This design was run with modified .lib files in place of the original ASAP7 PDK's. Gate delays, capacitances and power were changed (see the excerpt below), so these are not the results of the original ASAP7. The PDK's .lef, .gds and wire RC files are unchanged.

[src/rtl/seg7_dec_if.sv]
// seg7_dec_if: bundles the digit-pair inputs, the decoded-result handshake
// and the error/status outputs of seg7_dec.
//
// Signals:
//   Seg7In_upper[6:0] tens-digit pattern, active-low, bit6=a ... bit0=g
//   Seg7In_lower[6:0] ones-digit pattern, same encoding
//   out_ready         consumer accepts Bit6Out this edge
//   Bit6Out[5:0]      decoded value 0..63
//   out_valid         Bit6Out holds an unaccepted result
//   err_valid         one-cycle decode-error pulse
//   err_code[1:0]     01 bad upper, 10 bad lower, 11 value>63 (with err_valid)
//   overrun           sticky: a good decode was deferred by a pending result
//
// Handshake: a result transfers on a rising clk edge where out_valid and
// out_ready are both high. While out_valid is high and out_ready is low,
// Bit6Out is held stable. out_valid never drops without a transfer.
//
// Modports: slave = the decoder, master = the pattern source / consumer.
interface seg7_dec_if;
  logic [6:0] Seg7In_upper;
  logic [6:0] Seg7In_lower;
  logic       out_ready;
  logic [5:0] Bit6Out;
  logic       out_valid;
  logic       err_valid;
  logic [1:0] err_code;
  logic       overrun;

  modport slave (
    input  Seg7In_upper,
    input  Seg7In_lower,
    input  out_ready,
    output Bit6Out,
    output out_valid,
    output err_valid,
    output err_code,
    output overrun
  );

  modport master (
    output Seg7In_upper,
    output Seg7In_lower,
    output out_ready,
    input  Bit6Out,
    input  out_valid,
    input  err_valid,
    input  err_code,
    input  overrun
  );
endinterface

[src/rtl/seg7_dec.sv]
// seg7_dec: two-digit active-low 7-segment decoder.
// Samples the tens/ones glyph pair every edge, waits until the same pair has
// been seen STABLE_CYCLES times in a row, validates both glyphs, converts the
// decimal pair to a 6-bit value and presents it on a valid/ready output.
// A stable pair is reported once; it is reported again only after the input
// has moved to another stable pair and come back.
//
// Ports:
//   clk    rising-edge clock
//   rst_n  asynchronous active-low reset
//   bus    seg7_dec_if.slave (pattern inputs, result handshake, error/status)
module seg7_dec #(
  parameter int unsigned STABLE_CYCLES = 4
) (
  input  logic        clk,
  input  logic        rst_n,
  seg7_dec_if.slave   bus
);

  localparam int unsigned CW = (STABLE_CYCLES < 2) ? 1 : $clog2(STABLE_CYCLES + 1);
  localparam logic [CW-1:0] CNT_MAX  = CW'(STABLE_CYCLES);
  localparam logic [13:0]   PAT_ZERO = {7'b0000001, 7'b0000001};

  // Returns {valid, digit}; anything outside the ten legal glyphs is invalid.
  function automatic logic [4:0] glyph_to_digit(input logic [6:0] g);
    logic [4:0] r;
    case (g)
      7'b0000001: r = 5'b1_0000;
      7'b1001111: r = 5'b1_0001;
      7'b0010010: r = 5'b1_0010;
      7'b0000110: r = 5'b1_0011;
      7'b1001100: r = 5'b1_0100;
      7'b0100100: r = 5'b1_0101;
      7'b0100000: r = 5'b1_0110;
      7'b0001111: r = 5'b1_0111;
      7'b0000000: r = 5'b1_1000;
      7'b0001100: r = 5'b1_1001;
      default:    r = 5'b0_0000;
    endcase
    return r;
  endfunction

  logic [13:0]   in_pat;
  logic [13:0]   pat_q, pat_d;
  logic [13:0]   last_q, last_d;
  logic [CW-1:0] cnt_q, cnt_d;
  logic [5:0]    bit6_q, bit6_d;
  logic          valid_q, valid_d;
  logic          errv_q, errv_d;
  logic [1:0]    errc_q, errc_d;
  logic          ovr_q, ovr_d;

  logic [4:0]    up_dec;
  logic [4:0]    lo_dec;
  logic [6:0]    value;
  logic          fire;
  logic          good_evt;

  assign in_pat = {bus.Seg7In_upper, bus.Seg7In_lower};

  // Decode always works on the registered pair, never the live input.
  assign up_dec = glyph_to_digit(pat_q[13:7]);
  assign lo_dec = glyph_to_digit(pat_q[6:0]);
  // 7 bits: 9*10+9 = 99 must not wrap before the range check.
  assign value  = ({3'b000, up_dec[3:0]} * 7'd10) + {3'b000, lo_dec[3:0]};

  // A saturated count means the last STABLE_CYCLES samples were identical;
  // comparing against last_q suppresses repeat reports of a held pair.
  assign fire   = (cnt_q == CNT_MAX) && (pat_q != last_q);

  always_comb begin
    pat_d    = in_pat;
    cnt_d    = cnt_q;
    last_d   = last_q;
    bit6_d   = bit6_q;
    valid_d  = valid_q;
    errv_d   = 1'b0;
    errc_d   = 2'b00;
    ovr_d    = ovr_q;
    good_evt = 1'b0;

    if (in_pat != pat_q) begin
      cnt_d = CW'(1);
    end else if (cnt_q != CNT_MAX) begin
      cnt_d = cnt_q + CW'(1);
    end

    if (fire) begin
      if (!up_dec[4]) begin
        errv_d = 1'b1;
        errc_d = 2'b01;
        last_d = pat_q;
      end else if (!lo_dec[4]) begin
        errv_d = 1'b1;
        errc_d = 2'b10;
        last_d = pat_q;
      end else if (value > 7'd63) begin
        errv_d = 1'b1;
        errc_d = 2'b11;
        last_d = pat_q;
      end else begin
        good_evt = 1'b1;
      end
    end

    if (good_evt) begin
      if (!valid_q || bus.out_ready) begin
        bit6_d  = value[5:0];
        valid_d = 1'b1;
        last_d  = pat_q;
      end else begin
        // Leave last_q alone so the same pair fires again once the
        // pending result has been taken.
        ovr_d = 1'b1;
      end
    end else if (valid_q && bus.out_ready) begin
      valid_d = 1'b0;
    end
  end

  always_ff @(posedge clk or negedge rst_n) begin
    if (!rst_n) begin
      pat_q   <= PAT_ZERO;
      last_q  <= PAT_ZERO;
      cnt_q   <= '0;
      bit6_q  <= '0;
      valid_q <= 1'b0;
      errv_q  <= 1'b0;
      errc_q  <= 2'b00;
      ovr_q   <= 1'b0;
    end else begin
      pat_q   <= pat_d;
      last_q  <= last_d;
      cnt_q   <= cnt_d;
      bit6_q  <= bit6_d;
      valid_q <= valid_d;
      errv_q  <= errv_d;
      errc_q  <= errc_d;
      ovr_q   <= ovr_d;
    end
  end

  assign bus.Bit6Out   = bit6_q;
  assign bus.out_valid = valid_q;
  assign bus.err_valid = errv_q;
  assign bus.err_code  = errc_q;
  assign bus.overrun   = ovr_q;

endmodule
[src/flat_wrapper.sv]
// flat-port wrapper written by rule: the top's interface ports become plain ports
module seg7_dec_flat 
#(
  parameter int unsigned STABLE_CYCLES = 4
)
  (clk, rst_n, bus_Seg7In_upper, bus_Seg7In_lower, bus_out_ready, bus_Bit6Out, bus_out_valid, bus_err_valid, bus_err_code, bus_overrun);
  seg7_dec_if bus_i ();
  input  logic clk;
  input  logic rst_n;
  input wire logic [$bits(bus_i.Seg7In_upper)-1:0] bus_Seg7In_upper;
  input wire logic [$bits(bus_i.Seg7In_lower)-1:0] bus_Seg7In_lower;
  input wire logic [$bits(bus_i.out_ready)-1:0] bus_out_ready;
  output wire logic [$bits(bus_i.Bit6Out)-1:0] bus_Bit6Out;
  output wire logic [$bits(bus_i.out_valid)-1:0] bus_out_valid;
  output wire logic [$bits(bus_i.err_valid)-1:0] bus_err_valid;
  output wire logic [$bits(bus_i.err_code)-1:0] bus_err_code;
  output wire logic [$bits(bus_i.overrun)-1:0] bus_overrun;
  assign bus_i.Seg7In_upper = bus_Seg7In_upper;
  assign bus_i.Seg7In_lower = bus_Seg7In_lower;
  assign bus_i.out_ready = bus_out_ready;
  assign bus_Bit6Out = bus_i.Bit6Out;
  assign bus_out_valid = bus_i.out_valid;
  assign bus_err_valid = bus_i.err_valid;
  assign bus_err_code = bus_i.err_code;
  assign bus_overrun = bus_i.overrun;
  seg7_dec #(.STABLE_CYCLES(STABLE_CYCLES)) u_core (.clk(clk), .rst_n(rst_n), .bus(bus_i));
endmodule
[config.mk]
export PLATFORM = asap7
export DESIGN_NAME = seg7_dec_flat
export DESIGN_NICKNAME = d
export VERILOG_FILES = /design/src/rtl/seg7_dec_if.sv /design/src/rtl/seg7_dec.sv /design/src/flat_wrapper.sv
export SDC_FILE = /design/constraint.sdc
export NUM_CORES = 1
export LEC_CHECK = 0
export BC_NLDM_LIB_FILES = /design/modified/asap7sc7p5t_AO_RVT_FF_nldm_211120.lib /design/modified/asap7sc7p5t_INVBUF_RVT_FF_nldm_220122.lib /design/modified/asap7sc7p5t_OA_RVT_FF_nldm_211120.lib /design/modified/asap7sc7p5t_SIMPLE_RVT_FF_nldm_211120.lib /design/modified/asap7sc7p5t_SEQ_RVT_FF_nldm_220123.lib
export BUFFER_PORTS_ARGS = -buffer_cell BUFx2_ASAP7_75t_R
export CELL_PAD_IN_SITES_DETAIL_PLACEMENT = 0
export CELL_PAD_IN_SITES_GLOBAL_PLACEMENT = 2
export CORE_MARGIN = 0.75
export CORE_UTILIZATION = 38
export CORNER = BC
export CTS_CLUSTER_DIAMETER = 30
export DETAILED_ROUTE_END_ITERATION = 8
export PLACE_DENSITY = 0.9
export SLEW_MARGIN = 20
export SYNTH_ARGS = -nofsm -noshare
export SYNTH_HDL_FRONTEND = slang
export SYNTH_SLANG_ARGS = --single-unit
[constraint.sdc]
# times in ps, capacitances in fF
create_clock -name clk -period 550 [get_ports clk]
set_clock_uncertainty 15 [all_clocks]
set_input_delay 137.5 -clock clk [delete_from_list [all_inputs] [get_ports clk]]
set_output_delay 137.5 -clock clk [all_outputs]
set_load 2 [all_outputs]
[asap7_excerpts/config.mk]
# Some lines of asap7/config.mk
# The design's config.mk overrides what is set with ?=.
export DONT_USE_CELLS          = *x1p*_ASAP7* *xp*_ASAP7*
export DONT_USE_CELLS          += SDF* ICG*
export PLACE_DENSITY ?= 0.60
export MIN_ROUTING_LAYER       ?= M2
export MIN_CLK_ROUTING_LAYER   ?= M4
export MAX_ROUTING_LAYER       ?= M7
[asap7_excerpts/tech.lef]
# Some lines of asap7/lef/asap7_tech_1x_201209.lef
LAYER M1
  TYPE ROUTING ;
  DIRECTION VERTICAL ;
  PITCH 0.036 ;
  WIDTH 0.018 ;
END M1
LAYER M2
  TYPE ROUTING ;
  DIRECTION HORIZONTAL ;
  WIDTH 0.018 ;
  PITCH 0.045 0.036 ;
END M2
LAYER M3
  TYPE ROUTING ;
  DIRECTION VERTICAL ;
  PITCH 0.036 ;
  WIDTH 0.018 ;
END M3
LAYER M4
  TYPE ROUTING ;
  DIRECTION HORIZONTAL ;
  PITCH 0.048 ;
  WIDTH 0.024 ;
END M4
LAYER M5
  TYPE ROUTING ;
  DIRECTION VERTICAL ;
  PITCH 0.048 ;
  WIDTH 0.024 ;
END M5
LAYER M6
  TYPE ROUTING ;
  DIRECTION HORIZONTAL ;
  PITCH 0.064 ;
  WIDTH 0.032 ;
END M6
LAYER M7
  TYPE ROUTING ;
  DIRECTION VERTICAL ;
  PITCH 0.064 ;
  WIDTH 0.032 ;
  TYPE ROUTING ;
  DIRECTION VERTICAL ;
END M7
# Some lines of asap7/lef/asap7sc7p5t_28_R_1x_220121a.lef
SITE asap7sc7p5t
  CLASS CORE ;
  SIZE 0.054 BY 0.270 ;
END asap7sc7p5t
[asap7_excerpts/setRC.tcl]
# Some lines of asap7/setRC.tcl
# kohm/um and fF/um, for estimates until the routed wires are extracted.
set_layer_rc -layer M2 -resistance 4.62311E-02 -capacitance 1.84542E-01
set_layer_rc -layer M3 -resistance 3.63251E-02 -capacitance 1.53955E-01
set_layer_rc -layer M4 -resistance 2.03083E-02 -capacitance 1.89434E-01
set_layer_rc -layer M5 -resistance 1.93005E-02 -capacitance 1.71593E-01
set_layer_rc -layer M6 -resistance 1.18619E-02 -capacitance 1.76146E-01
set_layer_rc -layer M7 -resistance 1.25311E-02 -capacitance 1.47030E-01
set_wire_rc -signal -resistance 3.23151E-02 -capacitance 1.73323E-01
set_wire_rc -clock -resistance 5.13971E-02 -capacitance 1.44549E-01
[asap7_excerpts/modified/cells.lib]
/* modified .lib (not the original values) */
/* An excerpt, not the whole library; the values are the modified ones that the flow read. Cells:
   for some kinds of gate, the type with the most instances after synthesis of run 1. It also covers
   part of the worst setup path after synthesis of run 1. Some of that path's arcs have their delay
   table, with only the index points near the path's slews and loads. Of an arc's conditions, only
   those that set its delay on the path are kept. The other tables are samples, cut to their first
   index points. All files have the units and conditions of the first. Other cells, attributes and
   tables are omitted. */
/* /design/modified/asap7sc7p5t_AO_RVT_FF_nldm_211120.lib (modified) */
library (asap7sc7p5t_AO_RVT_FF_nldm_211120) {
  delay_model : table_lookup;
  capacitive_load_unit (1,ff);
  leakage_power_unit : "1pW";
  time_unit : "1ps";
  voltage_unit : "1V";
  nom_voltage : 0.77;
  lu_table_template (delay_template_7x7_x1) {
    variable_1 : input_net_transition;
    variable_2 : total_output_net_capacitance;
  }
  power_lut_template (power_template_7x7_x1) {
    variable_1 : input_transition_time;
    variable_2 : total_output_net_capacitance;
  }
  cell (AOI21x1_ASAP7_75t_R) {
    area : 0.11664;
    leakage_power () {
      value : 107.454;
    }
    pin (Y) {
      direction : output;
      function : "(!A1 * !B) + (!A2 * !B)";
      timing () {
        related_pin : "B";
        timing_sense : negative_unate;
        timing_type : combinational;
        when : "(A1 * !A2)";
        cell_rise (delay_template_7x7_x1) {
          index_1 ("20, 40");
          index_2 ("2.88, 5.76, 11.52, 23.04");
          values ( \
            "22.1734, 31.3612, 49.382, 85.5529", \
            "28.6394, 39.2694, 57.457, 93.5729" \
          );
        }
      }
      internal_power () {
        related_pin : "B";
        when : "(!A1 * !A2)";
        rise_power (power_template_7x7_x1) {
          index_1 ("5, 10, 20");
          index_2 ("0.36, 0.72, 1.44");
          values ( \
            "0.198128, 0.201045, 0.204077", \
            "0.194794, 0.196412, 0.199267", \
            "0.197383, 0.197962, 0.199001" \
          );
        }
      }
    }
    pin (A1) {
      direction : input;
      capacitance : 1.67372;
      rise_capacitance : 1.65143;
      fall_capacitance : 1.67372;
    }
    pin (A2) {
      direction : input;
      capacitance : 1.47119;
      rise_capacitance : 1.46993;
      fall_capacitance : 1.47119;
    }
    pin (B) {
      direction : input;
      capacitance : 1.67619;
      rise_capacitance : 1.67619;
      fall_capacitance : 1.67283;
    }
  }
}
/* /design/modified/asap7sc7p5t_INVBUF_RVT_FF_nldm_220122.lib (modified) */
library (asap7sc7p5t_INVBUF_RVT_FF_nldm_211120) {
  lu_table_template (delay_template_7x7_x1) {
    variable_1 : input_net_transition;
    variable_2 : total_output_net_capacitance;
  }
  cell (BUFx3_ASAP7_75t_R) {
    area : 0.08748;
    pin (Y) {
      direction : output;
      function : "A";
      timing () {
        related_pin : "A";
        timing_sense : positive_unate;
        timing_type : combinational;
        cell_rise (delay_template_7x7_x1) {
          index_1 ("10, 20");
          index_2 ("2.88, 5.76, 11.52, 23.04");
          values ( \
            "27.7819, 33.2091, 43.1864, 62.5203", \
            "32.8906, 38.3415, 48.238, 67.5783" \
          );
        }
      }
    }
    pin (A) {
      direction : input;
      capacitance : 0.78367;
      rise_capacitance : 0.783504;
      fall_capacitance : 0.78367;
    }
  }
  cell (BUFx6f_ASAP7_75t_R) {
    area : 0.1458;
    leakage_power () {
      value : 352.256;
    }
    pin (Y) {
      direction : output;
      function : "A";
    }
    pin (A) {
      direction : input;
      capacitance : 1.50647;
      rise_capacitance : 1.50647;
      fall_capacitance : 1.50247;
    }
  }
  cell (INVx1_ASAP7_75t_R) {
    area : 0.04374;
    leakage_power () {
      value : 66.2109;
    }
    pin (Y) {
      direction : output;
      function : "!A";
      timing () {
        related_pin : "A";
        timing_sense : negative_unate;
        timing_type : combinational;
        cell_fall (delay_template_7x7_x1) {
          index_1 ("20, 40, 80, 160");
          index_2 ("1.44, 2.88, 5.76");
          values ( \
            "11.1762, 15.7948, 23.3741", \
            "14.3184, 20.5637, 29.9749", \
            "18.1775, 26.4231, 39.1896", \
            "22.6654, 33.7292, 50.4281" \
          );
        }
      }
    }
    pin (A) {
      direction : input;
      capacitance : 0.820459;
      rise_capacitance : 0.820414;
      fall_capacitance : 0.820459;
    }
  }
}
/* /design/modified/asap7sc7p5t_OA_RVT_FF_nldm_211120.lib (modified) */
library (asap7sc7p5t_OA_RVT_FF_nldm_211120) {
  lu_table_template (delay_template_7x7_x1) {
    variable_1 : input_net_transition;
    variable_2 : total_output_net_capacitance;
  }
  cell (OA211x2_ASAP7_75t_R) {
    area : 0.11664;
    leakage_power () {
      value : 148.325;
    }
    pin (Y) {
      direction : output;
      function : "(A1 * B * C) + (A2 * B * C)";
    }
    pin (A1) {
      direction : input;
      capacitance : 0.579048;
      rise_capacitance : 0.574204;
      fall_capacitance : 0.579048;
    }
    pin (A2) {
      direction : input;
      capacitance : 0.610348;
      rise_capacitance : 0.609972;
      fall_capacitance : 0.610348;
    }
    pin (B) {
      direction : input;
      capacitance : 0.467608;
      rise_capacitance : 0.467608;
      fall_capacitance : 0.460411;
    }
    pin (C) {
      direction : input;
      capacitance : 0.478569;
      rise_capacitance : 0.478569;
      fall_capacitance : 0.469882;
    }
  }
  cell (OAI21x1_ASAP7_75t_R) {
    area : 0.11664;
    pin (Y) {
      direction : output;
      function : "(!A1 * !A2) + (!B)";
      timing () {
        related_pin : "A1";
        timing_sense : negative_unate;
        timing_type : combinational;
        cell_fall (delay_template_7x7_x1) {
          index_1 ("20, 40, 80");
          index_2 ("5.76, 11.52, 23.04");
          values ( \
            "20.0926, 32.3867, 56.7565", \
            "23.7445, 36.6653, 61.0213", \
            "28.978, 43.7973, 69.5456" \
          );
        }
      }
    }
    pin (A1) {
      direction : input;
      capacitance : 1.32595;
      rise_capacitance : 1.32595;
      fall_capacitance : 1.31066;
    }
    pin (A2) {
      direction : input;
      capacitance : 1.15444;
      rise_capacitance : 1.15304;
      fall_capacitance : 1.15444;
    }
    pin (B) {
      direction : input;
      capacitance : 1.47541;
      rise_capacitance : 1.47475;
      fall_capacitance : 1.47541;
    }
  }
}
/* /design/modified/asap7sc7p5t_SIMPLE_RVT_FF_nldm_211120.lib (modified) */
library (asap7sc7p5t_SIMPLE_RVT_FF_nldm_250407) {
  lu_table_template (delay_template_7x7) {
    variable_1 : input_net_transition;
    variable_2 : total_output_net_capacitance;
  }
  power_lut_template (power_template_7x7) {
    variable_1 : input_transition_time;
    variable_2 : total_output_net_capacitance;
  }
  cell (AND2x2_ASAP7_75t_R) {
    area : 0.08748;
    pin (Y) {
      direction : output;
      function : "(A * B)";
      timing () {
        related_pin : "B";
        timing_sense : positive_unate;
        timing_type : combinational;
        cell_rise (delay_template_7x7) {
          index_1 ("10, 20, 40");
          index_2 ("1.44, 2.88");
          values ( \
            "30.0939, 34.7949", \
            "35.1071, 39.8056", \
            "41.736, 46.5294" \
          );
        }
      }
    }
    pin (A) {
      direction : input;
      capacitance : 0.723875;
      rise_capacitance : 0.723875;
      fall_capacitance : 0.709422;
    }
    pin (B) {
      direction : input;
      capacitance : 0.738574;
      rise_capacitance : 0.737458;
      fall_capacitance : 0.738574;
    }
  }
  cell (AND3x1_ASAP7_75t_R) {
    area : 0.08748;
    cell_leakage_power : 61.903;
    leakage_power () {
      value : 61.903;
    }
    pin (Y) {
      direction : output;
      function : "(A * B * C)";
    }
    pin (A) {
      direction : input;
      capacitance : 0.836252;
      rise_capacitance : 0.8351;
      fall_capacitance : 0.836252;
    }
    pin (B) {
      direction : input;
      capacitance : 0.783932;
      rise_capacitance : 0.783932;
      fall_capacitance : 0.769633;
    }
    pin (C) {
      direction : input;
      capacitance : 0.826134;
      rise_capacitance : 0.826134;
      fall_capacitance : 0.810852;
    }
  }
  cell (FAx1_ASAP7_75t_R) {
    area : 0.20412;
    cell_leakage_power : 146.884;
    leakage_power () {
      value : 146.884;
    }
    pin (CON) {
      direction : output;
      function : "(!A * !B) + (!A * !CI) + (!B * !CI)";
      timing () {
        related_pin : "CI";
        timing_sense : negative_unate;
        timing_type : combinational;
        when : "(!A * B)";
        cell_rise (delay_template_7x7) {
          index_1 ("40, 80, 160");
          index_2 ("0.72, 1.44, 2.88");
          values ( \
            "34.7868, 41.9291, 54.1412", \
            "45.0721, 54.439, 70.2447", \
            "59.6915, 71.6329, 92.0599" \
          );
        }
      }
    }
    pin (SN) {
      direction : output;
      function : "(A * B * !CI) + (A * !B * CI) + (!A * B * CI) + (!A * !B * !CI)";
    }
    pin (A) {
      direction : input;
      capacitance : 2.47237;
      rise_capacitance : 2.47237;
      fall_capacitance : 2.47009;
    }
    pin (B) {
      direction : input;
      capacitance : 2.7128;
      rise_capacitance : 2.70884;
      fall_capacitance : 2.7128;
    }
    pin (CI) {
      direction : input;
      capacitance : 1.99806;
      rise_capacitance : 1.99534;
      fall_capacitance : 1.99806;
    }
  }
  cell (NAND2x1_ASAP7_75t_R) {
    area : 0.08748;
    cell_leakage_power : 87.6274;
    leakage_power () {
      value : 87.6274;
    }
    pin (Y) {
      direction : output;
      function : "(!A) + (!B)";
      timing () {
        related_pin : "B";
        timing_sense : negative_unate;
        timing_type : combinational;
        cell_rise (delay_template_7x7) {
          index_1 ("10, 20, 40");
          index_2 ("0.72, 1.44, 2.88");
          values ( \
            "9.36464, 11.8997, 16.6682", \
            "12.0554, 15.408, 20.7178", \
            "15.9956, 20.388, 27.3587" \
          );
        }
      }
    }
    pin (A) {
      direction : input;
      capacitance : 1.42425;
      rise_capacitance : 1.42425;
      fall_capacitance : 1.37981;
    }
    pin (B) {
      direction : input;
      capacitance : 1.42633;
      rise_capacitance : 1.4242;
      fall_capacitance : 1.42633;
    }
  }
  cell (NOR2x1_ASAP7_75t_R) {
    area : 0.08748;
    cell_leakage_power : 93.5807;
    leakage_power () {
      value : 93.5807;
    }
    pin (Y) {
      direction : output;
      function : "(!A * !B)";
      timing () {
        related_pin : "B";
        timing_sense : negative_unate;
        timing_type : combinational;
        cell_fall (delay_template_7x7) {
          index_1 ("40, 80");
          index_2 ("0.72, 1.44");
          values ( \
            "20.4538, 26.7111", \
            "26.0667, 34.2993" \
          );
        }
      }
    }
    pin (A) {
      direction : input;
      capacitance : 1.29643;
      rise_capacitance : 1.25277;
      fall_capacitance : 1.29643;
    }
    pin (B) {
      direction : input;
      capacitance : 1.31399;
      rise_capacitance : 1.31399;
      fall_capacitance : 1.31165;
    }
  }
  cell (OR4x1_ASAP7_75t_R) {
    area : 0.10206;
    cell_leakage_power : 117.459;
    leakage_power () {
      value : 117.459;
    }
    pin (Y) {
      direction : output;
      function : "(A) + (B) + (C) + (D)";
      timing () {
        related_pin : "A";
        timing_sense : positive_unate;
        timing_type : combinational;
        cell_rise (delay_template_7x7) {
          index_1 ("5, 10, 20");
          index_2 ("0.72, 1.44");
          values ( \
            "13.5933, 16.3999", \
            "15.5355, 18.3456", \
            "18.2128, 21.0789" \
          );
        }
      }
    }
    pin (A) {
      direction : input;
      capacitance : 0.591237;
      rise_capacitance : 0.591237;
      fall_capacitance : 0.589842;
    }
    pin (B) {
      direction : input;
      capacitance : 0.552281;
      rise_capacitance : 0.54193;
      fall_capacitance : 0.552281;
    }
    pin (C) {
      direction : input;
      capacitance : 0.551101;
      rise_capacitance : 0.539699;
      fall_capacitance : 0.551101;
    }
    pin (D) {
      direction : input;
      capacitance : 0.567399;
      rise_capacitance : 0.555003;
      fall_capacitance : 0.567399;
    }
  }
  cell (TIEHIx1_ASAP7_75t_R) {
    area : 0.04374;
    cell_leakage_power : 0.959979;
    leakage_power () {
      value : 0.959979;
    }
    pin (H) {
      direction : output;
      function : "1";
    }
  }
  cell (XNOR2x2_ASAP7_75t_R) {
    area : 0.16038;
    cell_leakage_power : 169.802;
    leakage_power () {
      value : 169.802;
    }
    pin (Y) {
      direction : output;
      function : "(A * B) + (!A * !B)";
      timing () {
        related_pin : "A";
        timing_sense : non_unate;
        timing_type : combinational;
        cell_rise (delay_template_7x7) {
          index_1 ("5, 10");
          index_2 ("1.44, 2.88, 5.76");
          values ( \
            "38.3603, 42.555, 50.086", \
            "40.4978, 44.7025, 52.2259" \
          );
        }
      }
      internal_power () {
        related_pin : "B";
        rise_power (power_template_7x7) {
          index_1 ("5, 10");
          index_2 ("1.44, 2.88");
          values ( \
            "0.871257, 0.885006", \
            "0.862934, 0.87586" \
          );
        }
      }
    }
    pin (A) {
      direction : input;
      capacitance : 1.0606;
      rise_capacitance : 1.05431;
      fall_capacitance : 1.0606;
    }
    pin (B) {
      direction : input;
      capacitance : 0.994053;
      rise_capacitance : 0.994053;
      fall_capacitance : 0.899853;
    }
  }
}
/* /design/modified/asap7sc7p5t_SEQ_RVT_FF_nldm_220123.lib (modified) */
library (asap7sc7p5t_SEQ_RVT_FF_nldm_220123) {
  lu_table_template (delay_template_7x7) {
    variable_1 : input_net_transition;
    variable_2 : total_output_net_capacitance;
  }
  power_lut_template (passive_power_template_7x1) {
    variable_1 : input_transition_time;
  }
  cell (DFFASRHQNx1_ASAP7_75t_R) {
    area : 0.37908;
    leakage_power () {
      value : 202.111;
    }
    pin (QN) {
      direction : output;
      function : "IQN";
      timing () {
        related_pin : "CLK";
        timing_sense : non_unate;
        timing_type : rising_edge;
        cell_rise (delay_template_7x7) {
          index_1 ("5, 10, 20");
          index_2 ("0.72, 1.44");
          values ( \
            "42.8549, 46.9519", \
            "44.6124, 48.7212", \
            "47.7535, 51.8627" \
          );
        }
      }
    }
    pin (CLK) {
      direction : input;
      capacitance : 0.654098;
      rise_capacitance : 0.654098;
      fall_capacitance : 0.653845;
      internal_power () {
        when : "(!D * !RESETN * !SETN * !QN)";
        rise_power (passive_power_template_7x1) {
          index_1 ("5, 10, 20");
          values ( \
            "0.204045, 0.201093, 0.198233" \
          );
        }
      }
    }
    pin (D) {
      direction : input;
      capacitance : 0.810458;
      rise_capacitance : 0.810458;
      fall_capacitance : 0.806664;
    }
    pin (RESETN) {
      direction : input;
      capacitance : 1.04378;
      rise_capacitance : 1.04378;
      fall_capacitance : 1.04039;
    }
    pin (SETN) {
      direction : input;
      capacitance : 1.5138;
      rise_capacitance : 1.51074;
      fall_capacitance : 1.5138;
    }
    ff (IQN,IQNN) {
      clear : "!SETN";
      clocked_on : "CLK";
      next_state : "!D";
      preset : "!RESETN";
    }
  }
}
The following results are with the modified .lib, not the original.
Yosys cells after proc, flatten, opt, wreduce, memory -nomap -nowiden
Index checks and enable logic that the tools add are counted.
{"block": "word_totals", "ff_bits": 42, "inputBits": 17, "word_cells": 72}
{"block": "op_classes", "n_eq_ne": 23, "n_mul": 1, "order_cmp": 1, "mux": 25, "n_reduce_logical": 11, "bitwise": 1, "add_sub_neg": 2}
{"operator": "$pmux 5 s10", "count": 2}
{"operator": "$mux 14", "count": 6}
{"operator": "$eq 7x4->1 const B", "count": 4}
{"operator": "$eq 7x6->1 const B", "count": 4}
{"operator": "$eq 7x7->1 const B", "count": 4}
{"operator": "$ne 14x14->1", "count": 2}
{"operator": "$eq 7x1->1 const B", "count": 2}
{"operator": "$eq 7x3->1 const B", "count": 2}
{"operator": "$eq 7x5->1 const B", "count": 2}
{"operator": "$logic_not 7->1", "count": 2}
{"operator": "$mux 1", "count": 11}
{"operator": "$mux 2", "count": 4}
{"operator": "$add 7x4->7", "count": 1}
{"operator": "$gt 7x6->1 const B", "count": 1}
{"operator": "$mul 4x3->6 const B", "count": 1}
{"operator": "$mux 3", "count": 2}
{"operator": "$reduce_and 2->1", "count": 3}
{"operator": "$reduce_bool 2->1", "count": 2}
{"operator": "$add 3x1->3 const B", "count": 1}
{"operator": "$eq 3x3->1 const B", "count": 1}
{"operator": "$ne 3x3->1 const B", "count": 1}
{"operator": "$logic_and 1x1->1", "count": 2}
{"operator": "$ne 2x2->1 const B", "count": 1}
{"operator": "$logic_not 1->1", "count": 1}
{"operator": "2 further kinds", "count": 2}

Logic depth before layout (Yosys ltp)
Gate-level depths: netlist of run 1.
{"block": "depth", "depth_word": 11, "mapped_depth": 14}

Worst setup path after synthesis of run 1
Ideal clock, no wire load.
{"block": "synth_path", "path_kind": "flip-flop to flip-flop", "start": "reg u_core.pat_q[4]", "end": "reg u_core.last_q[2]", "slack_ps": -5.8, "period_less_slack_ps": 555.8, "path_stages_with_launch": 15, "t_arrival_ps": 522.7, "path_cell_list": "DFFASRHQNx1 BUFx3 AND2x2 AND5x1 NOR2x1 AO21x1 NAND2x1 FAx1 FAx1 INVx1 AOI21x1 AO211x2 OAI21x1 BUFx12f AOI21x1"}
{"block": "synth_via", "elab_chain_len": 10, "elab_cells_between_ends": 25, "classes_between": "1 x add/sub; 1 x order compare; 10 x eq/ne; 11 x mux; 2 x reduce/logical"}
{"element": "start, declared", "line_no": "seg7_dec.sv:44", "source": "logic [13:0] pat_q, pat_d;"}
{"element": "start signal, assigned", "line_no": "seg7_dec.sv:132", "source": "pat_q <= pat_d;"}
{"element": "$eq 7x4->1 (tied with other cells)", "line_no": "seg7_dec.sv:27", "source": "case (g)"}
{"element": "$pmux 5 s10", "line_no": "seg7_dec.sv:27"}
{"element": "$add 7x4->7", "line_no": "seg7_dec.sv:65", "source": "assign value = ({3'b000, up_dec[3:0]} * 7'd10) + {3'b000, lo_dec[3:0]};"}
{"element": "$gt 7x6->1", "line_no": "seg7_dec.sv:97", "source": "end else if (value > 7'd63) begin"}
{"element": "$mux 14", "line_no": "seg7_dec.sv:97"}
{"element": "$mux 14", "line_no": "seg7_dec.sv:93", "source": "end else if (!lo_dec[4]) begin"}
{"element": "$mux 14", "line_no": "seg7_dec.sv:89", "source": "if (!up_dec[4]) begin"}
{"element": "$mux 14", "line_no": "seg7_dec.sv:88", "source": "if (fire) begin"}
{"element": "$mux 14", "line_no": "seg7_dec.sv:107", "source": "if (!valid_q || bus.out_ready) begin"}
{"element": "$mux 14 *", "line_no": "seg7_dec.sv:106", "source": "if (good_evt) begin"}
{"element": "end signal, assigned", "line_no": "seg7_dec.sv:133", "source": "last_q <= last_d;"}
{"element": "end, declared", "line_no": "seg7_dec.sv:45", "source": "logic [13:0] last_q, last_d;"}
Every way passes the cells marked *; elsewhere a longest branch is shown, timed or not.
A chain may end at the register's enable or synchronous reset.

Worst setup path in the final report of run 1
{"block": "layout_path", "start": "reg u_core.pat_q[3]", "end": "reg u_core.bit6_q[5], in the netlist u_core.bus.Bit6Out[5]"}
{"block": "layout_via", "elab_chain_len": 9, "elab_cells_between_ends": 20, "classes_between": "1 x add/sub; 1 x order compare; 10 x eq/ne; 5 x mux; 3 x reduce/logical"}
{"element": "$eq 7x4->1 (tied with other cells)", "line_no": "seg7_dec.sv:27"}
{"element": "$pmux 5 s10", "line_no": "seg7_dec.sv:27"}
{"element": "$add 7x4->7", "line_no": "seg7_dec.sv:65"}
{"element": "$gt 7x6->1", "line_no": "seg7_dec.sv:97"}
{"element": "$mux 1", "line_no": "seg7_dec.sv:97"}
{"element": "$mux 1", "line_no": "seg7_dec.sv:93"}
{"element": "$mux 1", "line_no": "seg7_dec.sv:89"}
{"element": "$mux 1", "line_no": "seg7_dec.sv:88"}
{"element": "$reduce_and 2->1 (no line)"}
{"element": "end signal, assigned", "line_no": "seg7_dec.sv:135", "source": "bit6_q <= bit6_d;"}
{"element": "end, declared", "line_no": "seg7_dec.sv:47", "source": "logic [5:0] bit6_q, bit6_d;"}
Several ways; a longest one is shown, not always the timed one.

Use of the excerpt's cells after synthesis of run 1
{"lib_cell": "DFFASRHQNx1", "count": 42, "total_area_um2": 15.921}
{"lib_cell": "INVx1", "count": 29, "total_area_um2": 1.268}
{"lib_cell": "AOI21x1", "count": 24, "total_area_um2": 2.799}
{"lib_cell": "OA211x2", "count": 15, "total_area_um2": 1.750}
{"lib_cell": "XNOR2x2", "count": 14, "total_area_um2": 2.245}
{"lib_cell": "AND3x1", "count": 12, "total_area_um2": 1.050}
{"lib_cell": "NOR2x1", "count": 9, "total_area_um2": 0.787}
{"lib_cell": "OAI21x1", "count": 8, "total_area_um2": 0.933}
{"lib_cell": "AND2x2", "count": 8, "total_area_um2": 0.700}
{"lib_cell": "NAND2x1", "count": 8, "total_area_um2": 0.700}
{"lib_cell": "OR4x1", "count": 7, "total_area_um2": 0.714}
{"lib_cell": "BUFx6f", "count": 6, "total_area_um2": 0.875}
{"lib_cell": "FAx1", "count": 2, "total_area_um2": 0.408}
{"lib_cell": "BUFx3", "count": 2, "total_area_um2": 0.175}
{"lib_cell": "TIEHIx1", "count": 1, "total_area_um2": 0.044}
{"lib_cell": "types not in the excerpt (31)", "count": 81, "total_area_um2": 10.366}
{"lib_cell": "all cells", "count": 268, "total_area_um2": 40.737}

Worst setup path after synthesis of run 1, arc by arc
Ideal clock, no wire load.
{"block": "synth_launch", "path_kind": "flip-flop to flip-flop", "launch_clk_at_ps": 0.0}
{"lib_cell": "DFFASRHQNx1", "pins": "CLK to QN", "edge_in_out": "rise to rise", "input_slew_ps": 0.0, "output_load_fF": 0.78, "cell_delay_ps": 41.5}
{"lib_cell": "BUFx3", "pins": "A to Y", "edge_in_out": "rise to rise", "input_slew_ps": 16.1, "output_load_fF": 7.66, "cell_delay_ps": 39.6}
{"lib_cell": "AND2x2", "pins": "B to Y", "edge_in_out": "rise to rise", "input_slew_ps": 34.8, "output_load_fF": 0.72, "cell_delay_ps": 37.6}
{"lib_cell": "AND5x1", "pins": "E to Y", "edge_in_out": "rise to rise", "input_slew_ps": 13.8, "output_load_fF": 3.73, "cell_delay_ps": 72.7}
{"lib_cell": "NOR2x1", "pins": "B to Y", "edge_in_out": "rise to fall", "input_slew_ps": 56.0, "output_load_fF": 0.86, "cell_delay_ps": 24.0}
{"lib_cell": "AO21x1", "pins": "B to Y", "edge_in_out": "fall to fall", "input_slew_ps": 28.6, "output_load_fF": 1.43, "cell_delay_ps": 27.0}
{"lib_cell": "NAND2x1", "pins": "B to Y", "edge_in_out": "fall to rise", "input_slew_ps": 13.5, "output_load_fF": 2.71, "cell_delay_ps": 17.5}
{"lib_cell": "FAx1", "pins": "B to CON", "edge_in_out": "rise to fall", "input_slew_ps": 29.6, "output_load_fF": 2.00, "cell_delay_ps": 36.9}
{"lib_cell": "FAx1", "pins": "CI to CON", "edge_in_out": "fall to rise", "input_slew_ps": 47.9, "output_load_fF": 0.82, "cell_delay_ps": 37.9}
{"lib_cell": "INVx1", "pins": "A to Y", "edge_in_out": "rise to fall", "input_slew_ps": 53.1, "output_load_fF": 2.51, "cell_delay_ps": 20.7}
{"lib_cell": "AOI21x1", "pins": "B to Y", "edge_in_out": "fall to rise", "input_slew_ps": 26.0, "output_load_fF": 6.45, "cell_delay_ps": 35.9}
{"lib_cell": "AO211x2", "pins": "A2 to Y", "edge_in_out": "rise to rise", "input_slew_ps": 54.9, "output_load_fF": 4.85, "cell_delay_ps": 42.6}
{"lib_cell": "OAI21x1", "pins": "A1 to Y", "edge_in_out": "rise to fall", "input_slew_ps": 24.7, "output_load_fF": 8.82, "cell_delay_ps": 27.6}
{"lib_cell": "BUFx12f", "pins": "A to Y", "edge_in_out": "fall to fall", "input_slew_ps": 47.6, "output_load_fF": 14.71, "cell_delay_ps": 47.2}
{"lib_cell": "AOI21x1", "pins": "A2 to Y", "edge_in_out": "fall to rise", "input_slew_ps": 23.0, "output_load_fF": 0.81, "cell_delay_ps": 14.0}
{"block": "synth_capture", "t_arrival_ps": 522.7, "t_required_ps": 516.9, "slack_ps": -5.8}

The following results are with the modified .lib, not the original.
==> results of run 1 <==
[placed cells by master (no fill, tap or decap), types with 3 or more instances in the layout]
cell,netlist,layout
OAI22x1,3,3
AND4x1,6,6
OR4x1,7,7
DFFASRHQNx1,42,42
NOR2x1,9,9
AND5x1,3,3
OA21x2,5,5
AOI21x1,24,24
BUFx3,2,26
AND2x2,8,8
AO221x1,4,4
TIEHIx1,1,42
OR2x2,3,3
INVx1,29,29
NAND2x1,8,8
AND3x1,12,12
XOR2x2,9,9
OAI21x1,8,9
AND3x4,3,3
OR3x1,3,3
BUFx6f,6,3
XNOR2x2,14,14
AO21x1,10,10
OA211x2,15,15
AO22x1,3,3
BUFx2,4,33
AND3x2,3,3
[worst register-to-register path, delay by kind of cell (launching register included)]
kind / cells / stage delay, ps
and+or+nand+nor: 3 / 89
buffers and inverters: 3 / 112
adders and majority gates: 2 / 72
AOI/OAI and AO/OA: 4 / 92
DFF: 1 / 84
xor gates and xnor gates: 1 / 49
[kinds of logic after synthesis]
kind of cell             after synthesis
AO/OA/AOI/OAI                         79
AND/OR/NAND/NOR                       73
buffers and inverters                 46
flip-flops                            42
XOR/XNOR                              25
adder cells (fa/ha/maj)                2
other                                  1
[routing by layer]
| metal | share of wire | routed length [microns] | global-route usage | up-vias |
|---|---|---|---|---|
| M1 | - | - | - | 1070 |
| M3 | 0.49 | 361 | 0.1364 | 109 |
| M5 | 0.016 | 12 | 0.01116 | 0 |
| M2 | 0.41 | 304 | 0.1659 | 1549 |
| M4 | 0.081 | 60 | 0.01687 | 15 |
| M7 | 0 | 0 | 0 | - |
| M6 | 0 | 0 | 0 | 0 |
[sequential cells by signal, indices dropped and copies added, names as in the netlist]
register	cells
u_core.last_q	14
u_core.pat_q	14
u_core.bus.err_code	2
u_core.bus.overrun	1
u_core.cnt_q	3
u_core.bus.err_valid	1
u_core.bus.Bit6Out	6
u_core.bus.out_valid	1
[through the flow]
stage                     hold WS, ps  instance area [sq um]  total power (uW)  utilization
final                           29.24                  48.14             161.0       0.4549
after global routing            27.37                  48.14             167.4       0.4549
after CTS                       29.96                  47.12             159.5       0.4453
after detailed placement        30.56                  46.45             95.60       0.4390
after global placement          29.31                  46.45             95.48       0.4390
after floorplan                 28.05                  42.56             86.28            -
[area by class of cell]
class                           instances  area [sq um]
Tap cell                               76         2.216
Clock buffer                            7        0.5540
Fill cell                             559         57.68
Timing Repair Buffer                   56         4.680
Tie cell                               42         1.837
Sequential cell                        42         15.92
Inverter                               29         1.268
Clock inverter                          1        0.1166
Multi-Input combinational cell        180         21.55
[final timing paths]
path                                     from               endpoint  slack [ps]
hold reg to reg            u_core.bus.overrun     u_core.bus.overrun          29
setup / recovery              u_core.pat_q[3]  u_core.bus.Bit6Out[5]          15
setup reg to reg              u_core.pat_q[3]  u_core.bus.Bit6Out[5]          15
max in group asynchronous               rst_n        u_core.pat_q[6]         325
hold / removal             u_core.bus.overrun     u_core.bus.overrun          29
min in group asynchronous               rst_n       u_core.pat_q[12]          68
[power by group through the flow]
stage	Sequential, uW	Clock (uW)	Combinational (uW)
after floorplan	57.9	0	28.4
after global placement	60.8	0	34.7
after detailed placement	60.8	0	34.8
after CTS	60.0	64.6	34.8
after global routing	59.7	68.4	39.3
final	59.3	64.3	37.4
[timing repair]
item / 4_1_cts / 5_1_grt
endpoints found under the setup margin: 0 / 15
setup buffers: 0 / 9
hold buffers: 0 / 0
==> results.md, run 1 <==
Run status:
- The run finished with clean final reports.

Run:
- Max-cap violations in this run came to 0.

Place:
- The count of input and output buffers is 27.
- After legalization and detailed placement, the total HPWL measured a little under 600 microns.
- The total instance count after detailed placement is 415.
- Routability-driven placement finished with a final weighted congestion of 0.5597.
- At the placement stage, the worst setup path has a slack of 21.88 ps.

Drt:
- After detailed routing, the number of vias per cell comes to 6.335.
- The first TritonRoute pass finished after 3 iterations.
- After detailed routing, the total wire length is between 700 and 800 microns.
- The detailed router's first-iteration violation count is 97.
- Dividing the detail-routed wire length by the instance count gives 1.709 microns.
- For this run, design rule violations remaining after detail routing come to 0.
- The detailed router placed 2,743 vias in this run.
- Once detail routing completed, the nets flagged for antenna violations numbered 0.

Global routing:
- The overflow left after global routing is 0.
- The via count of the first global-routing pass is roughly 2,500.
- The global-route usage over all layers is 0.06766.
- Entering global routing, the biggest net connects 25 pins.
- The wire length of the first global-routing pass is around 1.2 mm.

Critical path:
- At the worst endpoint, the required time is 603 ps.
- The startpoint type of the worst setup path is a register.
- The signal on the critical path passes through BUFx3, OR4x1, OR3x1, AO21x1, NAND2x1, FAx1, FAx1, INVx1, AOI21x1, BUFx3, XNOR2x2, OA211x2, AOI21x1.
- The critical path depth is 13.
- Along the worst path, the maximum fanout reaches 6.
- The kind of critical path is register to register.
- Broken down by cell family, the worst path's largest delay share belongs to buffers and inverters.
- The critical path contains buffers and inverters numbering 3 combined.
- In this design, the stage delay of the slowest critical-path cell is 84 ps.
- STA classifies the critical path endpoint as a register.
- The worst register-to-register path has a depth of 13.
- The arrival time at the worst endpoint is between 500 and 600 ps.
- The library cell contributing the largest single delay on the critical path is DFFASRHQNx1.

Min path:
- The hold path depth is 1.
- The type of the most critical hold path is register to register.

Floorplanning:
- The number of cell rows is 38.
- The die is 11.85 microns tall.
- The area inside the core boundary is 105.8 sq um.
- In this run the count of I/O pins placed on the die edge is 28.
- The area of the die is 140.5 sq um.
- The die boundary width is 11.85 microns.
- The starting density of the core is 0.3850.

Clock network:
- The buffer type at the clock tree root is BUFx2.
- At the later pin of the worst-skew pair, clock insertion delay measures about 89 ps.
- The clock tree buffer depth is 2.
- The TritonCTS clock tree is built.
- The tree built by TritonCTS fans out to 42 sinks.
- The number of buffers created by CTS is 5.
- The clock edge transition at the registers on the reported setup and hold paths is just under 70 ps.
- The number of gates resized after CTS is 0.
- The number of H-tree levels is 2.

Yosys:
- Of the total synthesized cell area, the portion taken by AND, OR, NAND and NOR gates is 0.1832.
- A synthesized cell averages 0.1520 sq um.
- The share of synthesized area in the top cell type comes to 0.3908.
- The biggest area contributor in the post-synthesis netlist is DFFASRHQNx1.
- The main combinational cell family by area after synthesis is compound AO/OA/AOI/OAI gates.
- The adder-cell share of the synthesized area is 0.01002.
- After technology mapping, the gate count stands at 268.
- The most frequently used flop master after synthesis is DFFASRHQNx1.
- The share of the synthesized netlist area taken by xor and xnor gates is 0.09914.
- The number of flip-flops and latches in the synthesized netlist is 42.
- The total number of yosys warnings is 1.
- By count the netlist is led by 42 x DFFASRHQNx1, 29 x INVx1, 24 x AOI21x1.
- The share of the yosys chip area belonging to registers is 0.3908.
- In the post-synthesis netlist, the biggest area contributors are DFFASRHQNx1 39%, AOI21x1 6.9%, XNOR2x2 5.5%.
- The cell with the most instances after synthesis is DFFASRHQNx1.
- The post-synthesis compound-gate area fraction is 0.2337.
- In the synthesized netlist the async set-or-reset flop fraction comes to 1.000.
- The count of unique library cells instantiated by Yosys is 46.
- In this run the cell area of the synthesized design comes to 40.74 sq um.

STA:
- Static timing analysis puts the maximum clock frequency at around 1.9 GHz.
- The number of endpoints with negative hold slack in the final report is 0.
- The setup slack after layout is 14.66 ps.
- The final setup violation count is 0.
- The shortest period the worst path allows is 535.3 ps.
- Setup repair after global routing left no endpoint under its margin.
- Adding up every negative setup slack in the final design gives 0 ps.
- Measured against its own limit, the worst slew margin works out to 0.3807.
- The final max-slew violation count was 0.
- The fraction of the cycle the final worst path needs is 0.9733.
- At the pin with the least slew margin, the transition time is 198.2 ps.

Cells and area:
- The number of antenna cells inserted is 0.
- Of the cells placed in the final design, the portion with a size suffix greater than 1 is 0.3725.
- The area growth from synthesis to layout is 18.18%.
- The net count of the finished layout is 375.
- After the flow finishes, the layout carries non-filler instances totaling 433.

Power and ir drop:
- The total internal power is 85.44 uW.
- The share of total power in the clock network is 0.399.
- Of the total power, the share spent switching nets is 0.4690.
- Of the total power, registers draw 0.368.
- The highest ir drop seen on vdd is ~1.2 mV.
- The ratio of total power to cell area is 3344 mW/mm^2.
- In this run the power spent charging and discharging nets is 75.50 uW.
- Summed over all cells, the static leakage comes to roughly 0.036 uW.
- The combinational group share of total power is 0.232.
(Power assumes the default switching activity.)
==> inputs of run 2 (changes only) <==
--- a/config.mk
+++ b/config.mk
@@ -5,6 +5,7 @@
 export SDC_FILE = /design/constraint.sdc
 export NUM_CORES = 1
 export LEC_CHECK = 0
+export ABC_CLOCK_PERIOD_IN_PS = 550
 export BC_NLDM_LIB_FILES = /design/modified/asap7sc7p5t_AO_RVT_FF_nldm_211120.lib /design/modified/asap7sc7p5t_INVBUF_RVT_FF_nldm_220122.lib /design/modified/asap7sc7p5t_OA_RVT_FF_nldm_211120.lib /design/modified/asap7sc7p5t_SIMPLE_RVT_FF_nldm_211120.lib /design/modified/asap7sc7p5t_SEQ_RVT_FF_nldm_220123.lib
 export BUFFER_PORTS_ARGS = -buffer_cell BUFx2_ASAP7_75t_R
 export CELL_PAD_IN_SITES_DETAIL_PLACEMENT = 0
@@ -14,7 +15,7 @@
 export CORNER = BC
 export CTS_CLUSTER_DIAMETER = 30
 export DETAILED_ROUTE_END_ITERATION = 8
-export PLACE_DENSITY = 0.9
+export PLACE_DENSITY_LB_ADDON = 0.1
 export SLEW_MARGIN = 20
 export SYNTH_ARGS = -nofsm -noshare
 export SYNTH_HDL_FRONTEND = slang
The following results are with the modified .lib, not the original.
==> results.md, run 2 (same netlist as run 1, synthesis figures left out) <==
Run status:
- The flow ran to the end, and the final reports show no timing, DRC or antenna violations.

STA:
- The final max-slew violation count was 0.
- The number of endpoints with negative hold slack in the final report came to 0.
- The slew at the pin with the worst max-slew slack is 186.2 ps.
- Of the available clock period, the critical path in the final layout requires 0.9662.
- The total negative slack is 0 ps.
- The maximum clock frequency is 1.882 GHz.
- In this run the tightest slew margin relative to its limit is 0.4180.
- Setup violations remaining at the end of the flow were counted as 0.
- Counting I/O delays and the setup requirement, the final critical path takes 531.4 ps.
- Setup repair after global routing left no endpoint under its margin.

Drt:
- The detailed-router iteration count before antenna repair is 4.
- The detailed-route via count is 2,815.
- The detail-routed via count per cell is 6.427.
- The first routing iteration left 72 violations.
- The DRC violations left is 0.
- After detailed routing, the average wire length per cell comes to 1.817 microns.
- The total detailed-routing wirelength is between 700 and 800 microns.
- The residual antenna-violating net count after detailed routing is 0.

Clock network:
- The clock tree synthesis step divided the H-tree into 2 levels.
- No sink is reached through more buffers than the 2 on the longest clock path.
- Counting the buffers created by CTS gives 5.
- The number of sinks driven by the clock tree is 42.
- The post-cts hold buffer count is 0.
- The source-to-sink clock delay at the later pin of the worst-skew pair is 88 ps.
- TritonCTS built the clock tree.
- The clock edge transition at the registers on the reported setup and hold paths is 68 ps.
- The buffer type at the clock tree root is BUFx2.

Critical path:
- The largest individual stage delay along the critical path comes from the cell DFFASRHQNx1.
- Walking the worst path, the cells encountered are BUFx3, OR4x1, OR3x1, AO21x1, NAND2x1, FAx1, FAx1, INVx1, AOI21x1, BUFx3, XNOR2x2, OA211x2, AOI21x1.
- The delay of the slowest cell on the worst path is 82 ps.
- The worst setup path is captured at a register.
- The kind of critical path is register to register.
- Of all nets on the critical path, the largest fanout is 7.
- STA puts the critical path data arrival time at 588 ps.
- The worst setup path is launched from a register.
- The required arrival time at the worst endpoint is 607 ps.

Floorplanning:
- The starting density of the core is 0.3850.
- The die is 11.85 microns tall.
- The total I/O pin count is 28.
- The area inside the core boundary is 105.8 sq um.
- The die boundary width is 11.85 microns.
- In this run the core area contains 38 standard-cell rows.
- The floorplan step defined a die boundary enclosing between 100 and 150 sq um.

Cells and area:
- In the final design database the tool counted 380 nets.
- In the final layout, the share of cells above drive strength 1 is 0.3840.
- For this run, the share of the core covered by cells in the final layout is 0.4598.
- The total area of sequential cells is 15.92 sq um.
- The multi-input gate area in the final layout is approximately 22 sq um.
- Leaving out fill and tap cells, the most frequent cells in the layout are 42 x DFFASRHQNx1, 42 x TIEHIx1, 32 x BUFx2, 32 x BUFx3, 29 x INVx1.
- The number of antenna cells inserted is 0.
- The finished cells cover 48.65 sq um.
- The area growth from synthesis to layout is 19.43%.
- The number of fillers in the final layout is roughly 600.

Global routing:
- The overflow left after global routing is 0.
- The global-route usage over all layers is 0.07375.
- Entering global routing, the biggest net connects 25 pins.
- The wire length of the first global-routing pass is 1.291 mm.
- The via count of the first global-routing pass is 2,596.

Power and ir drop:
- The overall power is approximately 160 uW.
- The highest ir drop seen on vdd is 1.417 mV.
- The ratio of total power to cell area is 3323 mW/mm^2.
- The analysis attributes to cell leakage a power of 0.03588 uW.

Place:
- The sum of net half-perimeters after detailed placement is just over 600 microns.
- At the end of routability-driven placement, the weighted congestion stood at 0.5616.
- The placed instances occupy a cell area of around 47 sq um.
- In this run the tool buffered the top-level ports with 27 buffer cells.

Run:
- Max-cap violations in this run came to 0.

Min path:
- In this run the worst hold path is classified as register to register.
-- run 2: path summary, 6_finish.rpt --
path / start / to / slack, ps / cells past startpoint
max: u_core.pat_q[3] / u_core.bus.Bit6Out[5] / 19 / 13
min in group asynchronous: rst_n / u_core.cnt_q[2] / 68 / 1
max reg2reg: u_core.pat_q[3] / u_core.bus.Bit6Out[5] / 19 / 13
min: u_core.bus.overrun / u_core.bus.overrun / 29 / 1
max in group asynchronous: rst_n / u_core.last_q[12] / 311 / 2
min reg2reg: u_core.bus.overrun / u_core.bus.overrun / 29 / 1
-- run 2: per-stage QoR --
stage	std cells	setup WS (ps)	hold slack, ps
3_3_place_gp	417	13.52	29.24
3_5_place_dp	417	9.278	29.63
5_1_grt	438	0.1112	27.55
2_1_floorplan	309	1.110	28.05
4_1_cts	426	5.769	29.28
6_report	438	18.59	28.56
-- run 2: layer usage --
metal	GRT usage	wire length, microns	share of wire	vias up
M3	0.1567	410	0.52	109
M7	0	0	0	-
M1	-	-	-	1079
M4	0.02007	48	0.060	13
M5	0.01387	12	0.015	0
M6	0	0	0	0
M2	0.1674	324	0.41	1614
-- run 2: layout make-up --
type	count	area share
clock inverter	2	0.002997
multi-input combinational	180	0.4465
sequential	42	0.3272
tap	76	0.04555
clock buffer	6	0.009889
inverter	29	0.02607
timing repair buffer	61	0.1040
tie	42	0.03776
-- run 2: critical path: cells and delay by family, from the launching register on --
kind	cells	cell delay (ps)
buffers and inverters	3	109
AOI/OAI and AO/OA	4	98
and+or+nand+nor	3	87
DFF	1	82
adders and majority gates	2	75
xor gates and xnor gates	1	48
-- run 2: where the power goes --
part | switching, uW | total [uW] | internal [uW]
Sequential | 4.14 | 59.1 | 54.9
Clock | 49.3 | 63.6 | 14.3
Combinational | 23.8 | 39.0 | 15.2
-- run 2: what timing repair did --
action,in CTS,in global routing
pin swaps,1,0
endpoints found under the setup margin,7,13
endpoints found under the hold margin,0,0
cloned,1,0
gates resized for setup,0,1
setup buffers,0,12
==> inputs of run 3 (changes only) <==
--- a/config.mk
+++ b/config.mk
@@ -11,7 +11,7 @@
 export CELL_PAD_IN_SITES_DETAIL_PLACEMENT = 0
 export CELL_PAD_IN_SITES_GLOBAL_PLACEMENT = 2
 export CORE_MARGIN = 0.75
-export CORE_UTILIZATION = 38
+export CORE_UTILIZATION = 35
 export CORNER = BC
 export CTS_CLUSTER_DIAMETER = 30
 export DETAILED_ROUTE_END_ITERATION = 8
==> constraint.sdc (replaced) <==
# times in ps, capacitances in fF
create_clock -name clk -period 550 [get_ports clk]
set_clock_uncertainty 15 [all_clocks]
set_input_delay 82.5 -clock clk [delete_from_list [all_inputs] [get_ports clk]]
set_output_delay 82.5 -clock clk [all_outputs]
set_load 2 [all_outputs]
The following results are with the modified .lib, not the original.
==> results.md, run 3 (same netlist as run 1, synthesis figures left out) <==
Run status:
- The run finished with clean final reports.

Cells and area:
- Fill cells in the final layout number ~610.
- After routing the design area is 49.05 sq um.
- The library cells used most frequently in the layout, excluding fill and tap cells, are 42 x BUFx2, 42 x DFFASRHQNx1, 42 x TIEHIx1.
- The ratio of cells with drive above 1 in the final layout is 0.3907.
- The number of antenna cells inserted is 0.
- Excluding fillers, the count of instances in the completed layout stands at 444.
- The multi-input gate area in the final layout is between 20 and 25 sq um.
- Relative to the synthesized area, the layout overhead comes to 20.40%.
- The sequential cells in the finished layout cover a total of 15.92 sq um.
- The net count of the finished layout is 384.

STA:
- The fraction of the cycle the final worst path needs is 0.9646.
- The worst path meets setup with slightly below 20 ps of slack.
- The total negative slack is 0 ps.
- The number of endpoints with negative hold slack in the final report is 0.
- Counting I/O delays and the setup requirement, the final critical path takes 530.5 ps.
- The maximum clock frequency is 1.885 GHz.
- The final setup violation count is 0.
- Setup repair after global routing left no endpoint under its margin.
- At the pin with the least slew margin, the transition time is 186.8 ps.
- The final max-slew violation count came to 0.
- The relative slew slack is 0.4163.

Floorplanning:
- The core region is approximately 110 sq um.
- For this configuration, the core starts out at a cell density of 0.3600.
- The die covers about 150 sq um.
- The height of the die is 12.29 microns.
- The number of cell rows is 39.
- The total I/O pin count is 28.
- The die boundary width is 12.29 microns.

Critical path:
- Data arrives at the worst endpoint at 589 ps.
- Of all nets on the critical path, the largest fanout is 10.
- The critical path goes through AND3x4, AND3x4, AO21x1, OA33x2, FAx1, FAx1, INVx1, AOI21x1, AO211x2, BUFx6f, OA211x2, AOI21x1.
- The delay of the slowest cell on the worst path is ~78 ps.
- The startpoint type of the worst setup path is a register.
- The required arrival time at the worst endpoint is 608 ps.
- The library cell contributing the largest single delay on the critical path is DFFASRHQNx1.
- By startpoint and endpoint, the worst setup path is classified as register to register.
- The cell family with the largest share of critical-path delay is compound AO/OA/AOI/OAI gates.
- The count of buffer and inverter cells on the critical path is 2.
- The sort of element at the end of the critical path is a register.

Drt:
- After detailed routing, the number of vias per cell comes to 6.369.
- The routed wire length per instance is around 1.8 microns.
- Summing over every cut layer, the via total after detailed routing is 2,828.
- The detailed router finished its first iteration with 70 violations.
- The total detailed-routing wirelength is 817 microns.
- The DRC violations left is 0.
- The detailed-router iteration count before antenna repair is 3.
- Once detail routing completed, the nets flagged for antenna violations numbered 0.

Clock network:
- Clock-pin slew was measured on the worst setup and hold paths at roughly 43 ps.
- The source-to-sink clock delay at the later pin of the worst-skew pair is 91 ps.
- The clock tree buffer depth is 2.
- The H-tree was split into 2 levels.
- The number of buffers created by CTS is 5.
- For this design, the sink count on the clock tree is 42.
- The root buffer cell chosen for the clock tree is BUFx4.
- TritonCTS built the clock tree.

Place:
- After detailed placement, the total cell area comes to 46.57 sq um.
- The sum of net half-perimeters after detailed placement is 633.2 microns.
- The total instance count after detailed placement is 417.
- The worst-case setup slack after placement is 10.55 ps.
- The congestion estimate from routability-driven global placement came to 0.5459.
- The count of input and output buffers is 27.

Global routing:
- For this run the aggregate overflow at the end of global routing stands at 0.
- The via count of the first global-routing pass is 2,604.
- The first global-routing pass estimated 1.299 mm of wire.
- The largest net degree at the start of global routing is 25.
- The global-route usage over all layers is 0.06831.

Power and ir drop:
- For this design the static power due to leakage is 0.03609 uW.
- The ratio of total power to cell area is 3449 mW/mm^2.
- The worst-case IR drop observed on VDD is 1.338 mV.

Run:
- The max-capacitance violation count is 0.

Min path:
- The type of the most critical hold path is input pin to register.
-- run 3: cell count changes in the layout (fill, tap and decap cells not counted), sizes merged --
cell / previous run / this run
BUF: 67 / 72
INV: 31 / 30
-- run 3: worst register-to-register path, stage delays in order, from the launching register on --
cell and delay (ps):
DFFASRHQNx1 78, AND3x4 70, AND3x4 48, AO21x1 29, OA33x2 35, FAx1 40
FAx1 31, INVx1 23, AOI21x1 21, AO211x2 40, BUFx6f 43, OA211x2 30
AOI21x1 13
-- run 3: what timing repair did --
item                       in CTS  in global routing
setup buffers                   0                  4
setup endpoints to repair       0                 19
hold buffers                   14                  0
gates resized for setup         0                  1
hold endpoints to repair       14                  0
-- run 3: per-stage QoR --
stage / total power, uW / hold WS, ps / utilization
6_report: 169.1 / 3.265 / 0.4334
5_1_grt: 177.0 / 1.182 / 0.4334
4_1_cts: 170.8 / 2.421 / 0.4278
3_5_place_dp: 96.20 / 29.63 / 0.4115
3_3_place_gp: 96.22 / 29.26 / 0.4115
2_1_floorplan: 86.28 / 28.05 / -
-- run 3: where the power goes --
| part | total (uW) | switching [uW] | leakage, uW | internal (uW) |
|---|---|---|---|---|
| Clock | 72.0 | 49.2 | 0.000888 | 22.8 |
| Sequential | 58.7 | 4.62 | 0.00531 | 54.1 |
| Combinational | 38.4 | 23.3 | 0.0299 | 15.1 |
-- run 3: worst paths after layout --
kind | to | cells after the start | slack (ps) | startpoint
worst min-delay path | u_core.pat_q[0] | 2 | 3 | bus_Seg7In_lower[0]
worst max-delay path | u_core.last_q[0] | 12 | 19 | u_core.pat_q[11]
worst min register to register | u_core.bus.overrun | 1 | 29 | u_core.bus.overrun
worst max register to register | u_core.last_q[0] | 12 | 19 | u_core.pat_q[11]
max in group asynchronous | u_core.bus.Bit6Out[2] | 2 | 366 | rst_n
min in group asynchronous | u_core.cnt_q[2] | 1 | 14 | rst_n
-- run 3: per-layer routing --
layer | wire length [microns] | GRT usage | vias to the layer above | share of wire
M7 | 0 | 0 | - | 0
M6 | 0 | 0 | 0 | 0
M1 | - | - | 1090 | -
M5 | 13 | 0.01653 | 0 | 0.016
M3 | 415 | 0.1418 | 100 | 0.51
M2 | 340 | 0.1553 | 1626 | 0.42
M4 | 47 | 0.01862 | 12 | 0.058
-- run 3: layout make-up --
| type | instances | area share |
|---|---|---|
| well taps | 78 | 0.04637 |
| multi-input cells | 180 | 0.4429 |
| clock inverters | 1 | 0.002378 |
| clock buffers | 7 | 0.01427 |
| tie cells | 42 | 0.03746 |
| flip-flops and latches | 42 | 0.3246 |
| repair buffers | 65 | 0.1061 |
| inverters | 29 | 0.02586 |
